## src/rtl/umi_regif_arb_pkg.sv

```systemverilog
// umi_regif_arb_pkg: UMI command field location and request-type decode shared by the arbiter
package umi_regif_arb_pkg;
  localparam int UMI_CMD_LSB = 0;
  localparam int UMI_OPC_W = 5;
  typedef enum logic [UMI_OPC_W-1:0] {
    UMI_INVALID    = 5'h00,
    UMI_REQ_READ   = 5'h01,
    UMI_REQ_WRITE  = 5'h03,
    UMI_REQ_POSTED = 5'h05,
    UMI_REQ_RDMA   = 5'h07,
    UMI_REQ_ATOMIC = 5'h09
  } umi_opcode_e;
  function automatic logic umi_write(input logic [UMI_OPC_W-1:0] opcode);
    return opcode inside {UMI_REQ_WRITE, UMI_REQ_POSTED, UMI_REQ_RDMA};
  endfunction
endpackage

```

## src/rtl/umi_regif_arb_tagfifo.sv

```systemverilog
// umi_regif_arb_tagfifo: requester-index FIFO recording the order of reads in flight
module umi_regif_arb_tagfifo #(
  parameter int W = 2,
  parameter int DEPTH = 4
) (
  input  logic                   clk,
  input  logic                   nreset,
  input  logic                   push,
  input  logic [W-1:0]           push_data,
  input  logic                   pop,
  output logic                   full,
  output logic                   empty,
  output logic [$clog2(DEPTH):0] count,
  output logic [W-1:0]           head
);
  localparam int AW = $clog2(DEPTH);
  logic [W-1:0] mem_q [DEPTH];
  logic [AW-1:0] wr_q, wr_d, rd_q, rd_d;
  logic [AW:0] cnt_q, cnt_d;
  always_comb begin
    wr_d = wr_q + AW'(push);
    rd_d = rd_q + AW'(pop);
    cnt_d = cnt_q + (AW+1)'(push) - (AW+1)'(pop);
  end
  always_ff @(posedge clk) begin
    if (!nreset) begin
      wr_q <= '0;
      rd_q <= '0;
      cnt_q <= '0;
    end else begin
      wr_q <= wr_d;
      rd_q <= rd_d;
      cnt_q <= cnt_d;
    end
    if (push) mem_q[wr_q] <= push_data;
  end
  assign full = cnt_q == (AW+1)'(DEPTH);
  assign empty = cnt_q == '0;
  assign count = cnt_q;
  assign head = mem_q[rd_q];
endmodule

```

## src/rtl/umi_regif_arb.sv

```systemverilog
// umi_regif_arb: round-robin arbiter from N UMI hosts onto one register interface; a tag FIFO routes read responses back
module umi_regif_arb
  import umi_regif_arb_pkg::*;
#(
  parameter int N = 4,
  parameter int UW = 256,
  parameter int DEPTH = 4
) (
  input  logic                   clk,
  input  logic                   nreset,
  input  logic [N-1:0]           host_req_valid,
  input  logic [N*UW-1:0]        host_req_packet,
  output logic [N-1:0]           host_req_ready,
  output logic [N-1:0]           host_resp_valid,
  output logic [UW-1:0]          host_resp_packet,
  input  logic [N-1:0]           host_resp_ready,
  output logic                   udev_req_valid,
  output logic [UW-1:0]          udev_req_packet,
  input  logic                   udev_req_ready,
  input  logic                   udev_resp_valid,
  input  logic [UW-1:0]          udev_resp_packet,
  output logic                   udev_resp_ready,
  output logic [$clog2(DEPTH):0] outstanding,
  output logic                   err_orphan
);
  localparam int IW = $clog2(N);
  logic [UW-1:0] pkt [N];
  logic [N-1:0] rot;
  logic [IW-1:0] ptr_q, ptr_d, lidx_q, lidx_d, win, off, head;
  logic [IW:0] sum;
  logic lock_q, lock_d, orphan_q, orphan_d, win_rd, hs, full, empty, push, pop;
  for (genvar i = 0; i < N; i++) begin : g_pkt
    assign pkt[i] = host_req_packet[i*UW +: UW];
  end
  always_comb begin
    rot = N'({host_req_valid, host_req_valid} >> ptr_q);
    off = '0;
    for (int k = N - 1; k >= 0; k--) if (rot[k]) off = IW'(k);
    sum = {1'b0, ptr_q} + {1'b0, off};
    win = lock_q ? lidx_q : (sum >= (IW+1)'(N) ? IW'(sum - (IW+1)'(N)) : sum[IW-1:0]);
    win_rd = !umi_write(pkt[win][UMI_CMD_LSB +: UMI_OPC_W]);
    udev_req_valid = nreset && host_req_valid[win] && !(win_rd && full);
    udev_req_packet = pkt[win];
    hs = udev_req_valid && udev_req_ready;
    host_req_ready = hs ? N'(1) << win : '0;
    push = hs && win_rd;
    host_resp_packet = udev_resp_packet;
    host_resp_valid = (nreset && !empty && udev_resp_valid) ? N'(1) << head : '0;
    udev_resp_ready = !nreset || empty || host_resp_ready[head];
    pop = nreset && !empty && udev_resp_valid && host_resp_ready[head];
    ptr_d = hs ? (win == IW'(N - 1) ? '0 : win + 1'b1) : ptr_q;
    lock_d = udev_req_valid && !udev_req_ready;
    lidx_d = win;
    orphan_d = orphan_q || (empty && udev_resp_valid);
  end
  always_ff @(posedge clk) begin
    if (!nreset) begin
      ptr_q <= '0;
      lock_q <= 1'b0;
      lidx_q <= '0;
      orphan_q <= 1'b0;
    end else begin
      ptr_q <= ptr_d;
      lock_q <= lock_d;
      lidx_q <= lidx_d;
      orphan_q <= orphan_d;
    end
  end
  umi_regif_arb_tagfifo #(.W(IW), .DEPTH(DEPTH)) u_tagfifo (
    .clk(clk),
    .nreset(nreset),
    .push(push),
    .push_data(win),
    .pop(pop),
    .full(full),
    .empty(empty),
    .count(outstanding),
    .head(head)
  );
  assign err_orphan = orphan_q;
endmodule

```

## config.mk

```make
export PLATFORM = asap7
export DESIGN_NAME = umi_regif_arb
export DESIGN_NICKNAME = d
export VERILOG_FILES = /design/src/rtl/umi_regif_arb_pkg.sv /design/src/rtl/umi_regif_arb_tagfifo.sv /design/src/rtl/umi_regif_arb.sv
export SDC_FILE = /design/constraint.sdc
export NUM_CORES = 1
export LEC_CHECK = 0
export BUFFER_PORTS_ARGS = -buffer_cell BUFx4_ASAP7_75t_R
export CAP_MARGIN = 5
export CORE_AREA = 1 1 61.3 61.5
export CORNER = WC
export DETAILED_ROUTE_END_ITERATION = 6
export DIE_AREA = 0 0 62.3 62.5
export MAX_ROUTING_LAYER = M5
export PLACE_DENSITY = 0.37
export SYNTH_ARGS = -nofsm -noshare
export SYNTH_HDL_FRONTEND = slang
export SYNTH_SLANG_ARGS = --single-unit
```

## constraint.sdc

```tcl
# times in ps, capacitances in fF
create_clock -name clk -period 681 [get_ports clk]
set_input_delay 34.05 -clock clk [delete_from_list [all_inputs] [get_ports clk]]
set_output_delay 34.05 -clock clk [all_outputs]
set_load 0.5 [all_outputs]
```

-- Word-level counts from Yosys, hierarchy flattened
Memory sizes are Yosys's and may differ from the RTL's. A register that Yosys moved wholly into a read port is not among the register bits.
Cells that the tools add are included.
- mux-type cells: 19
- $lt $le $gt $ge: 4
- divide/modulo/power cells: 0
- multipliers: 0
- shift operators: 3
- reduce and logical (&&, ||, !) cells: 20
- add/sub/neg operators: 7
- bitwise operators: 1
- equal/unequal tests: 5
- operators by type and width (kind ; count):
    $bmux 256 s2 ; 1
    $mux 256 ; 2
    $mux 2 ; 8
    $eq 5x3->1 const B ; 2
    $logic_and 1x1->1 ; 10
    $mux 4 ; 2
    $shl 1x2->4 const A ; 2
    $shr 8x2->4 ; 1
    $ge 3x3->1 const B ; 2
    $lt 2x3->1 const B ; 2
    $eq 5x2->1 const B ; 1
    $logic_not 1->1 ; 5
    $add 2x1->2 ; 2
    $bmux 1 s2 ; 2
    $mux 1 ; 4
    $add 2x2->3 ; 1
    $add 3x1->3 ; 1
    $eq 3x3->1 const B ; 1
    $logic_not 3->1 ; 1
    $logic_or 1x1->1 ; 3
    $not 2->3 ; 1
    $reduce_bool 3->1 ; 1
    $sub 3x1->3 ; 1
    $add 2x1->2 const B ; 1
    other kinds (2) ; 2
- memories kept: 1
- input port bits: 1292
- memory bits (writable): 8
- output and inout bits: 526
- bits in latches: 0
- bits in read-only memories: 0
- flip-flop bits (word level): 13
- memory list (memory ; depth ; bits a word ; read ports ; clocked after memory_dff ; write ports ; line ; source):
    u_tagfifo.mem_q ; 4 ; 2 ; 1 ; 1 ; 1 ; umi_regif_arb_tagfifo.sv:17 ; logic [W-1:0] mem_q [DEPTH];

-- Logic depth before layout (Yosys ltp)
Gate-level depths: netlist of run 1.
- word-level depth: 23
- gate-level depth with buffers: 16

-- Modules after synthesis
Synthesis of run 1 repeated with hierarchy kept, for this count alone.
- cells, all modules: 2145
- area, all modules: 192.092 µm²
- modules (own cells, without submodules) (module ; instances ; cells each ; seq. area each (µm²) ; area each (µm²)):
    umi_regif_arb ; 1 ; 2061 ; 1.750 ; 180.909
    umi_regif_arb_tagfifo ; 1 ; 84 ; 4.374 ; 11.183

-- Least setup slack after synthesis of run 1
Ideal clock, no wire load.
- path type: reg-to-reg
- from: reg ptr_q[0]
- to: reg u_tagfifo.cnt_q[2] (netlist: u_tagfifo.count[2])
- arrival time: 657.8 ps
- stages on the path, launching flop included: 14
- path slack: -4.9 ps
- required time: 652.9 ps
- path through: DFFHQNx1 -> AO22x1 -> AO221x2 -> OAI21x1 -> BUFx6f -> AO211x2 -> AND5x1 -> OA31x2 -> BUFx6f -> NAND2x1 -> FAx1 -> XNOR2x2 -> XNOR2x2 -> AND2x2
- cells in the longest elaborated chain, start to end: 23
- RTL lines (element ; line ; source):
    start: declaration ; umi_regif_arb.sv:29 ; logic [IW-1:0] ptr_q, ptr_d, lidx_q, lidx_d, win, off, head;
    start signal: assignment ; umi_regif_arb.sv:63 ; ptr_q <= ptr_d;
    $shr 8x2->4 ; umi_regif_arb.sv:36 ; rot = N'({host_req_valid, host_req_valid} >> ptr_q);
    $mux 2 (4 in series) ; umi_regif_arb.sv:38 ; for (int k = N - 1; k >= 0; k--) if (rot[k]) off = IW'(k);
    $add 2x2->3 * ; umi_regif_arb.sv:39 ; sum = {1'b0, ptr_q} + {1'b0, off};
    $ge 3x3->1 or $sub 2x1->2 (tied branches) ; umi_regif_arb.sv:40 ; win = lock_q ? lidx_q : (sum >= (IW+1)'(N) ? IW'(sum - (IW+1)'(N)) : sum[IW-1:0]);
    $mux 2 * (2 in series) ; umi_regif_arb.sv:40 ;
    $not 2->3 (implied by the code) ; umi_regif_arb.sv:41 ; win_rd = !umi_write(pkt[win][UMI_CMD_LSB +: UMI_OPC_W]);
    $bmux 256 s2 ; umi_regif_arb.sv:41 ;
    $mux 256 (2 in series) ; -- ;
    [... 2 more ...] ; -- ;
    $logic_not 1->1 ; umi_regif_arb.sv:41 ;
    $logic_and 1x1->1 ; umi_regif_arb.sv:42 ; udev_req_valid = nreset && host_req_valid[win] && !(win_rd && full);
    $logic_not 1->1 ; umi_regif_arb.sv:42 ;
    $logic_and 1x1->1 ; umi_regif_arb.sv:42 ;
    $logic_and 1x1->1 ; umi_regif_arb.sv:44 ; hs = udev_req_valid && udev_req_ready;
    $logic_and 1x1->1 * ; umi_regif_arb.sv:46 ; push = hs && win_rd;
    $add 3x1->3 * ; umi_regif_arb_tagfifo.sv:23 ; cnt_d = cnt_q + (AW+1)'(push) - (AW+1)'(pop);
    $sub 3x1->3 * ; umi_regif_arb_tagfifo.sv:23 ;
    end signal: assignment ; umi_regif_arb_tagfifo.sv:33 ; cnt_q <= cnt_d;
    end: declaration ; umi_regif_arb_tagfifo.sv:19 ; logic [AW:0] cnt_q, cnt_d;
Every way passes the cells marked *; elsewhere a longest branch is shown, timed or not. The select of a mux whose other input is x is not followed.
A chain may end at the register's enable or synchronous reset.

-- Final worst setup path of run 1
- from: reg ptr_q[1]
- to: out udev_req_packet[116]
- cells in the longest elaborated chain, start to end: 13
- RTL lines (element ; line ; source):
    $shr 8x2->4 ; umi_regif_arb.sv:36 ;
    $mux 2 (4 in series) ; umi_regif_arb.sv:38 ;
    $add 2x2->3 * ; umi_regif_arb.sv:39 ;
    $ge 3x3->1 or $sub 2x1->2 (tied branches) ; umi_regif_arb.sv:40 ;
    $mux 2 * (2 in series) ; umi_regif_arb.sv:40 ;
    $not 2->3 (implied by the code) * ; umi_regif_arb.sv:43 ; udev_req_packet = pkt[win];
    $bmux 256 s2 * ; umi_regif_arb.sv:43 ;
    $mux 256 (implied by the code) * (2 in series) ; umi_regif_arb.sv:43 ;
    end: declaration ; umi_regif_arb.sv:18 ; output logic [UW-1:0] udev_req_packet,
Marked as above.

==> results.toml, run 1 <==
[outcome]
outcome = "completed"

[logic_synthesis]
ys_async_sr_fraction_pct = 0
synth-adder-area-share_pct = 0.107
synth_comb_area_leader = "simple AND/OR/NAND/NOR gates"
postSynthRegisterBits = 21
post_synth_design_cell_area_um2 = 191
synth.cells.most_frequent = "772 x AND2x2_ASAP7_75t_R, 427 x BUFx2_ASAP7_75t_R, 269 x OA21x2_ASAP7_75t_R, 263 x AO21x1_ASAP7_75t_R, 253 x OR3x1_ASAP7_75t_R"
synth_compound_area_share_pct = 29.9
post_synth_xor_area_fraction_pct = 0.588
yosysSeqAreaShare_pct = 3.21
synth_nets = 3415
yosys.area.top_type_share_pct = 35.4
synth_cell_type_count = 33
synth_area_per_cell_um2 = 0.0900
synthCells = 2122
synth_simple_gate_area_share_pct = 49.0
synth-warning-count = 1
synth.area.top_cells = "AND2x2_ASAP7_75t_R 35%, BUFx2_ASAP7_75t_R 16%, OA21x2_ASAP7_75t_R 14%"
yosys.area.top_type = "AND2x2_ASAP7_75t_R"
cell_with_the_most_instances_after_synthesis = "AND2x2_ASAP7_75t_R"
ys.flop_type = "DFFHQNx1_ASAP7_75t_R"

[sta]
tightest_slew_ps = 219
setup_viol_count_final = 0
hold_viol = 0
fin_crit_sh_pct = 99.0
fmax_mhz = 1480
clock-skew-final_ps = 2.99
postLayoutSetupSlackWorst_ps = 6.75
timing_max_transition_violations_final = 0
grt_setup_unrepaired = "yes"
slew_headroom_pct = 31.5
period_needed_ps = 674
fin_tns_setup_ps = 0

[layout]
layout-drive-gt1-share_pct = 80.4
multi_input_comb_area_um2 = 153
seq_area_um2 = 6.12
layout-area-overhead-vs-synth_pct = 72.0
layout.filler_cells = 14000
final_nets = 4403
antenna-diode-count = 0

[critical_path]
crit_path_capture_type = "output pin"
cp_cell_sequence = "OAI22x1, AO221x2, OA21x2, BUFx6f, BUFx6f, AND2x2, OR3x1, OA21x2, BUFx4"
worst-path-max-fanout = 37
crit_required_ps = 647
worst_ep_arrival_time_ps = 640
worst-setup-path-type = "reg -> out"
critPathSlowestCell = "DFFHQNx1_ASAP7_75t_R"
critical_path.max_stage_delay_ps = 104
start_kind = "flip-flop"

[job]
cap_violations = 0

[routing]
drt-initial-drc-count = 279
first_pass_iters = 4
ant_nets = 0
totalWireLength_mm = 27.1
drc = 0
avgRoutedWirePerCell_um = 7.16
via_count = 25800
drt-vias-per-instance = 6.82

[cts]
number_of_cts_inserted_buffers = 3
clock_path_buffers = 2
ctsHtreeMaxLevel = 1
clock_tree_from_tritoncts = "done"
clk-insertion-delay-late_ps = 53
cts_sinks = 21
root_buffer = "BUFx16f_ASAP7_75t_R"
clk_pin_slew_ps = 16
cts_hold_buf = 0

[floorplanning]
fp.dieH_um = 62.5
die_x_um = 62.3
rows = 223
design.portCount = 1818
die_footprint_mm2 = 0.00389
core_region_area_mm2 = 0.00363
initial_utilization_pct = 5.26

[grt]
maximum_number_of_pins_on_one_net_before_global_route_repair = 69
gr-total-overflow = 0
grt_first_pass_wirelength_mm = 31.7
grt_pass1_vias = 23700
grt_use_total_pct = 10.3

[min_path]
type_of_the_most_critical_hold_path = "in -> reg"

[place]
io_buffers = 1305
dp_hpwl_mm = 25.2
gp_congestion = 0.730
place_worst_setup_slack_ps = -2.87

[power_and_ir_drop]
leakagePower_nw = 4780
irDropWorstVdd_v = 0.00155
pwr_density_cell_mw_per_mm2 = 6950
worst max-delay path: cells and delay by family, from the launching register on:
kind | cells | cell delay (ps)
DFF | 1 | 104
buffers and inverters | 3 | 157
and+or+nand+nor | 2 | 89
AOI/OAI and AO/OA | 4 | 184
routing by layer:
layer  wire length, um  share of wire, %  GRT usage (%)
M2                9660                36           15.3
M7                   0                 0              -
M4                4910                18           7.54
M6                   0                 0              -
M5                3120                12           4.99
M3                9380                35           12.0
per-stage QoR:
stage,total power [W],cells,hold slack [ps],cell area [um2],utilization (%)
2_1_floorplan,0.00119,2122,42.9,191,-
3_3_place_gp,0.00227,3761,68.1,322,8.87
3_5_place_dp,0.00226,3761,68.1,322,8.87
4_1_cts,0.00234,3774,29.7,325,8.97
5_1_grt,0.00244,3780,30.2,328,9.05
6_report,0.00228,3780,27.6,328,9.05
area by class of cell:
cell class                 instances  share of cell area, %
timing repair buffer            1417                   45.0
multi-input combinational       1648                   46.5
sequential                        21                   1.86
tap                              671                   5.96
inverter                          19                  0.258
clock buffer                       4                  0.426
placed cells by master, fill, tap and decap left out, types with 16 or more instances in the layout:
cell type,synthesis,final
BUFx12f_ASAP7_75t_R,0,16
BUFx4_ASAP7_75t_R,0,1307
INVx1_ASAP7_75t_R,18,18
AND3x1_ASAP7_75t_R,17,17
BUFx6f_ASAP7_75t_R,4,27
DFFHQNx1_ASAP7_75t_R,21,21
BUFx2_ASAP7_75t_R,427,38
OR3x1_ASAP7_75t_R,253,253
OA21x2_ASAP7_75t_R,269,269
AO21x1_ASAP7_75t_R,263,262
BUFx3_ASAP7_75t_R,3,17
AND2x2_ASAP7_75t_R,772,763
flip-flops by register name, indices dropped and copies added (netlist names):
| name | flops |
|---|---|
| u_tagfifo.mem_q | 8 |
| u_tagfifo.count | 3 |
| lidx_q | 2 |
| ptr_q | 2 |
| u_tagfifo.rd_q | 2 |
| u_tagfifo.wr_q | 2 |
| err_orphan | 1 |
| lock_q | 1 |
path summary, 6_finish.rpt:
kind	from	slack [ps]	cells after the start	end
max	ptr_q[1]	7	9	udev_req_packet[116]
max reg2reg	ptr_q[1]	20	13	u_tagfifo.count[2]
min	udev_req_ready	28	3	lock_q
min reg2reg	u_tagfifo.mem_q[0][1]	81	1	u_tagfifo.mem_q[0][1]
cell families after synthesis:
logic type | Yosys count
AO/OA/AOI/OAI | 572
XOR/XNOR | 7
buffers and inverters | 453
flip-flops | 21
adder cells (fa/ha/maj) | 1
AND/OR/NAND/NOR | 1068
power by group:
part | total [W] | switching (W) | leakage (nW) | internal (W)
Sequential | 0.0000508 | 0.00000688 | 58.4 | 0.0000438
Clock | 0.0000478 | 0.0000124 | 31.1 | 0.0000354
Combinational | 0.00218 | 0.000972 | 4690 | 0.00121
Total | 0.00228 | 0.000991 | 4780 | 0.00129
timing repair:
action,in CTS,in global routing
resized for setup,38,51
gates cloned,0,3
setup endpoints to repair,240,119
setup buffers,9,3
pin swaps,4,9
(Power assumes the default switching activity.)
==> run 2, diff against run 1 <==
--- a/config.mk
+++ b/config.mk
@@ -9,6 +9,7 @@
 export CAP_MARGIN = 5
 export CORE_AREA = 1 1 61.3 61.5
 export CORNER = WC
+export CTS_BUF_LIST = BUFx16f_ASAP7_75t_R
 export DETAILED_ROUTE_END_ITERATION = 6
 export DIE_AREA = 0 0 62.3 62.5
 export MAX_ROUTING_LAYER = M5
==> results.toml, run 2 (same netlist as run 1, synthesis figures left out) <==
[sta]
grt_setup_unrepaired = "yes"
clock-skew-final_ps = 3.03
fin_tns_setup_ps = 0
holdWs_ps = 27.5
hold_viol = 0
slew_headroom_pct = 33.1
timing_max_transition_violations_final = 0
setup_viol_count_final = 0
fmax_mhz = 1480
fin_crit_sh_pct = 99.3
tightest_slew_ps = 214
period_needed_ps = 676

[critical_path]
cp_cell_sequence = "OAI22x1, AO221x2, OA21x2, BUFx6f, BUFx12f, AND2x2, OR3x1, OA21x2, BUFx4"
crit_path_capture_type = "output pin"
r2r-end = "u_tagfifo.count[2]"
critPathSlowestCell = "DFFHQNx1_ASAP7_75t_R"
worst_ep_arrival_time_ps = 642
crit_required_ps = 647
start_kind = "flip-flop"
worstPathBufferInverterCount = 3
rrSetupSlack_ps = 19
critical_path.max_stage_delay_ps = 104
worst-path-max-fanout = 42
startpoint = "ptr_q[1]"
reg2reg_from = "ptr_q[1]"
worst-setup-path-type = "reg -> out"
crit_family = "compound AO/OA/AOI/OAI gates"
worstRegToRegCells = 13
cp_common_cell = "OA21x2_ASAP7_75t_R"

[floorplanning]
die_footprint_mm2 = 0.00389
design.portCount = 1818
rows = 223
fp.dieH_um = 62.5
core_region_area_mm2 = 0.00363
die_x_um = 62.3
initial_utilization_pct = 5.26

[layout]
max_flop_register = "u_tagfifo.mem_q"
layout-area-overhead-vs-synth_pct = 72.2
final_nets = 4409
multi_input_comb_area_um2 = 153
seq_area_um2 = 6.12
layout-drive-gt1-share_pct = 80.5
layout_common_cells = "1306 x BUFx4_ASAP7_75t_R, 764 x AND2x2_ASAP7_75t_R, 269 x OA21x2_ASAP7_75t_R"
layout_commonest_cell = "BUFx4_ASAP7_75t_R"
layout.filler_cells = 14000
largest_register_ffs = 8
antenna-diode-count = 0

[power_and_ir_drop]
leakagePower_nw = 4790
pwr_density_cell_mw_per_mm2 = 6950
totalPowerFinal_w = 0.00229
irDropWorstVdd_v = 0.00155

[place]
io_buffers = 1305
gp_congestion = 0.730
dp_hpwl_mm = 25.2

[routing]
totalWireLength_mm = 27.2
detail_route.wirelength.m2_mm = 9.66
drt-vias-per-instance = 6.81
wl_m4_mm = 4.91
drt-initial-drc-count = 325
first_pass_iters = 4
drc = 0
avgRoutedWirePerCell_um = 7.17
dr_wl_m3_mm = 9.47
via_count = 25800
ant_nets = 0

[min_path]
type_of_the_most_critical_hold_path = "in -> reg"
startpoint_of_the_tightest_hold_check_path = "udev_req_ready"
hold_path_end = "lock_q"
min_path_cells = 3

[cts]
root_buffer = "BUFx16f_ASAP7_75t_R"
clock_tree_from_tritoncts = "done"
clock_path_buffers = 2
number_of_cts_inserted_buffers = 3
clk_pin_slew_ps = 16
cts_sinks = 21
clk-insertion-delay-late_ps = 53
ctsHtreeMaxLevel = 1

[grt]
grt_pass1_vias = 23700
gr-total-overflow = 0
maximum_number_of_pins_on_one_net_before_global_route_repair = 69
grt_first_pass_wirelength_mm = 31.7
grt_use_total_pct = 10.3

[outcome]
outcome = "completed"

[job]
cap_violations = 0
[run 2: through the flow]
stage                     cells  worst slack (ps)  instance area [um2]  util (%)
final                      3786              4.63                  329      9.06
after global routing       3786             -2.76                  329      9.06
after CTS                  3773             0.132                  325      8.96
after detailed placement   3761             -2.87                  322      8.87
after global placement     3761             -10.4                  322      8.87
after floorplan            2122              1.76                  191         -
[run 2: tightest hold or removal path, cell delays in order]
cell and delay [ps]:
BUFx4_ASAP7_75t_R 31, INVx1_ASAP7_75t_R 11, AND3x1_ASAP7_75t_R 21
[run 2: power by group]
group          switching, W  internal, W
clock network     0.0000124    0.0000316
logic              0.000976      0.00121
registers        0.00000688    0.0000438
total              0.000995      0.00129
[run 2: per-layer routing]
layer	vias to the layer above	share of wire (%)	global-route usage (%)
M1	8780	-	-
M4	1339	18	7.52
M7	-	0	-
M2	13200	36	15.3
M5	0	11	4.98
M6	0	0	-
M3	2464	35	12.0
[run 2: how the worst max path moves through the flow]
stage | end | cells after the start
after floorplan | u_tagfifo.count[2] | 13
after global placement | u_tagfifo.count[2] | 13
after detailed placement | udev_req_packet[89] | 10
after CTS | host_req_ready[2] | 12
after global routing | udev_req_packet[193] | 10
final | udev_req_packet[76] | 9
[run 2: cell type report]
class	count	share of cell area, %
Timing Repair Buffer	1423	45.1
Inverter	19	0.257
Clock buffer	4	0.390
Multi-Input combinational cell	1648	46.4
Tap cell	671	5.95
Sequential cell	21	1.86
[run 2: repair_timing]
action | 4_1_cts | 5_1_grt
hold buffers | 0 | 0
endpoints found under the setup margin | 239 | 127
cloned | 0 | 6
gates resized for setup | 37 | 56
setup buffers | 8 | 7
pin swaps | 4 | 7
endpoints found under the hold margin | 0 | 0
==> run 3, diff against run 2 <==
--- a/config.mk
+++ b/config.mk
@@ -7,13 +7,15 @@
 export LEC_CHECK = 0
 export BUFFER_PORTS_ARGS = -buffer_cell BUFx4_ASAP7_75t_R
 export CAP_MARGIN = 5
-export CORE_AREA = 1 1 61.3 61.5
+export CELL_PAD_IN_SITES_DETAIL_PLACEMENT = 0
+export CELL_PAD_IN_SITES_GLOBAL_PLACEMENT = 2
+export CORE_AREA = 1 1 60.4 60.6
 export CORNER = WC
 export CTS_BUF_LIST = BUFx16f_ASAP7_75t_R
 export DETAILED_ROUTE_END_ITERATION = 6
-export DIE_AREA = 0 0 62.3 62.5
+export DIE_AREA = 0 0 61.4 61.6
 export MAX_ROUTING_LAYER = M5
-export PLACE_DENSITY = 0.37
+export PLACE_DENSITY = 0.51
 export SYNTH_ARGS = -nofsm -noshare
 export SYNTH_HDL_FRONTEND = slang
 export SYNTH_SLANG_ARGS = --single-unit
==> results.toml, run 3 (same netlist as run 1, synthesis figures left out) <==
[outcome]
outcome = "completed"

[floorplanning]
die_footprint_mm2 = 0.00378
rows = 220
initial_utilization_pct = 5.42
core_region_area_mm2 = 0.00353
design.portCount = 1818
fp.dieH_um = 61.6
die_x_um = 61.4

[critical_path]
depth_of_the_critical_timing_path_with_buffers_and_inverters_included = 12
cp-endpoint = "u_tagfifo.count[2]"
cp_cell_sequence = "OAI22x1, AO221x2, OAI21x1, BUFx2, AO211x2, AND5x1, OA31x2, NAND2x2, FAx1, XNOR2x2, XNOR2x2, AND2x2"
reg2reg_from = "ptr_q[1]"
critical_path.max_stage_delay_ps = 108
crit_path_capture_type = "flip-flop"
rrSetupSlack_ps = 15
worstRegToRegCells = 12
cp_common_cell = "XNOR2x2_ASAP7_75t_R"
worst_ep_arrival_time_ps = 701
critPathSlowestCell = "DFFHQNx1_ASAP7_75t_R"
worst-path-max-fanout = 6
worst-setup-path-type = "reg -> reg"
start_kind = "flip-flop"
crit_required_ps = 716
startpoint = "ptr_q[1]"
worstPathBufferInverterCount = 1
crit_family = "compound AO/OA/AOI/OAI gates"
r2r-end = "u_tagfifo.count[2]"

[routing]
drc = 0
ant_nets = 0
wl_m4_mm = 5.06
drt-initial-drc-count = 262
detail_route.wirelength.m2_mm = 9.38
dr_wl_m3_mm = 8.54
totalWireLength_mm = 26.8
first_pass_iters = 4
via_count = 25000
avgRoutedWirePerCell_um = 7.15
drt-vias-per-instance = 6.66

[place]
total_instance_count_after_detailed_placement = 3730
dp_hpwl_mm = 25.0
io_buffers = 1305
gp_congestion = 0.696

[sta]
fin_crit_sh_pct = 97.9
period_needed_ps = 666
grt_setup_unrepaired = "yes"
timing_max_transition_violations_final = 0
fmax_mhz = 1500
hold_viol = 0
fin_tns_setup_ps = 0
setup_viol_count_final = 0
clock-skew-final_ps = 3.05
tightest_slew_ps = 214
slew_headroom_pct = 33.0

[grt]
grt_use_total_pct = 10.5
maximum_number_of_pins_on_one_net_before_global_route_repair = 72
grt_pass1_vias = 23300
grt_first_pass_wirelength_mm = 31.4
gr-total-overflow = 0

[min_path]
min_path_cells = 3
startpoint_of_the_tightest_hold_check_path = "udev_req_ready"
type_of_the_most_critical_hold_path = "in -> reg"

[power_and_ir_drop]
irDropWorstVdd_v = 0.00181
totalPowerFinal_w = 0.00225
leakagePower_nw = 4750
pwr_density_cell_mw_per_mm2 = 6890

[cts]
clk_pin_slew_ps = 16
clock_path_buffers = 2
cts_sinks = 21
number_of_cts_inserted_buffers = 3
clk-insertion-delay-late_ps = 52
cts_hold_buf = 0
ctsHtreeMaxLevel = 1
clock_tree_from_tritoncts = "done"
root_buffer = "BUFx16f_ASAP7_75t_R"

[layout]
layout-drive-gt1-share_pct = 80.4
stdcell_count = 3751
max_flop_register = "u_tagfifo.mem_q"
antenna-diode-count = 0
seq_area_um2 = 6.12
layout_common_cells = "1303 x BUFx4_ASAP7_75t_R, 764 x AND2x2_ASAP7_75t_R, 269 x OA21x2_ASAP7_75t_R"
largest_register_ffs = 8
layout.core_utilization_pct = 9.25
multi_input_comb_area_um2 = 153
layout-area-overhead-vs-synth_pct = 70.7
layout.filler_cells = 13800
layout_commonest_cell = "BUFx4_ASAP7_75t_R"
final_nets = 4383

[job]
cap_violations = 0
run 3: changes by cell type in the layout (fill, tap and decap cells not counted), moves of 3 or more:
cell / before / now
BUFx2_ASAP7_75t_R: 41 / 21
BUFx6f_ASAP7_75t_R: 26 / 16
BUFx3_ASAP7_75t_R: 21 / 26
BUFx12f_ASAP7_75t_R: 17 / 13
BUFx4_ASAP7_75t_R: 1306 / 1303
run 3: report_power, final:
part	leakage, nW	internal (W)	switching [W]
sequential	58.4	0.0000438	0.00000714
clock	28.3	0.0000317	0.0000127
combinational	4660	0.00120	0.000950
run 3: area by class of cell:
cell class,instances,share of cell area (%)
well taps,662,5.92
inverters,19,0.259
multi-input cells,1648,46.8
flip-flops and latches,21,1.88
clock buffers,4,0.394
repair buffers,1397,44.7
run 3: through the flow:
step	area, um2	hold WS (ps)	setup slack, ps
detailed placement	319	68.1	-5.80
floorplan	191	42.9	1.76
CTS	322	31.0	-8.11
finish	326	30.0	14.6
global placement	319	68.1	-11.8
global route	326	31.2	-15.1
run 3: worst min-delay path, delay by kind of cell:
kind	cells	cell delay, ps
buffers and inverters	2	41
and+or+nand+nor	1	23
run 3: worst min-delay path by stage:
stage and to:
2_1_floorplan lock_q, 3_3_place_gp host_resp_packet[120], 3_5_place_dp host_resp_packet[120], 4_1_cts lock_q
5_1_grt lock_q, 6_report lock_q
run 3: timing repair:
action	in CTS	in global routing
pin swaps	2	5
gates resized for setup	54	75
cloned	1	3
setup buffers	8	5
setup endpoints to repair	252	203
hold endpoints to repair	0	0
run 3: metal layers:
layer  share of wire (%)  up-vias  global-route usage [%]
M1                     -     8728                       -
M2                    35    12600                    15.3
M3                    32     2256                    11.2
M4                    19     1347                    7.96
M5                    14        0                    6.66
M6                     0        0                       -
M7                     0        -                       -
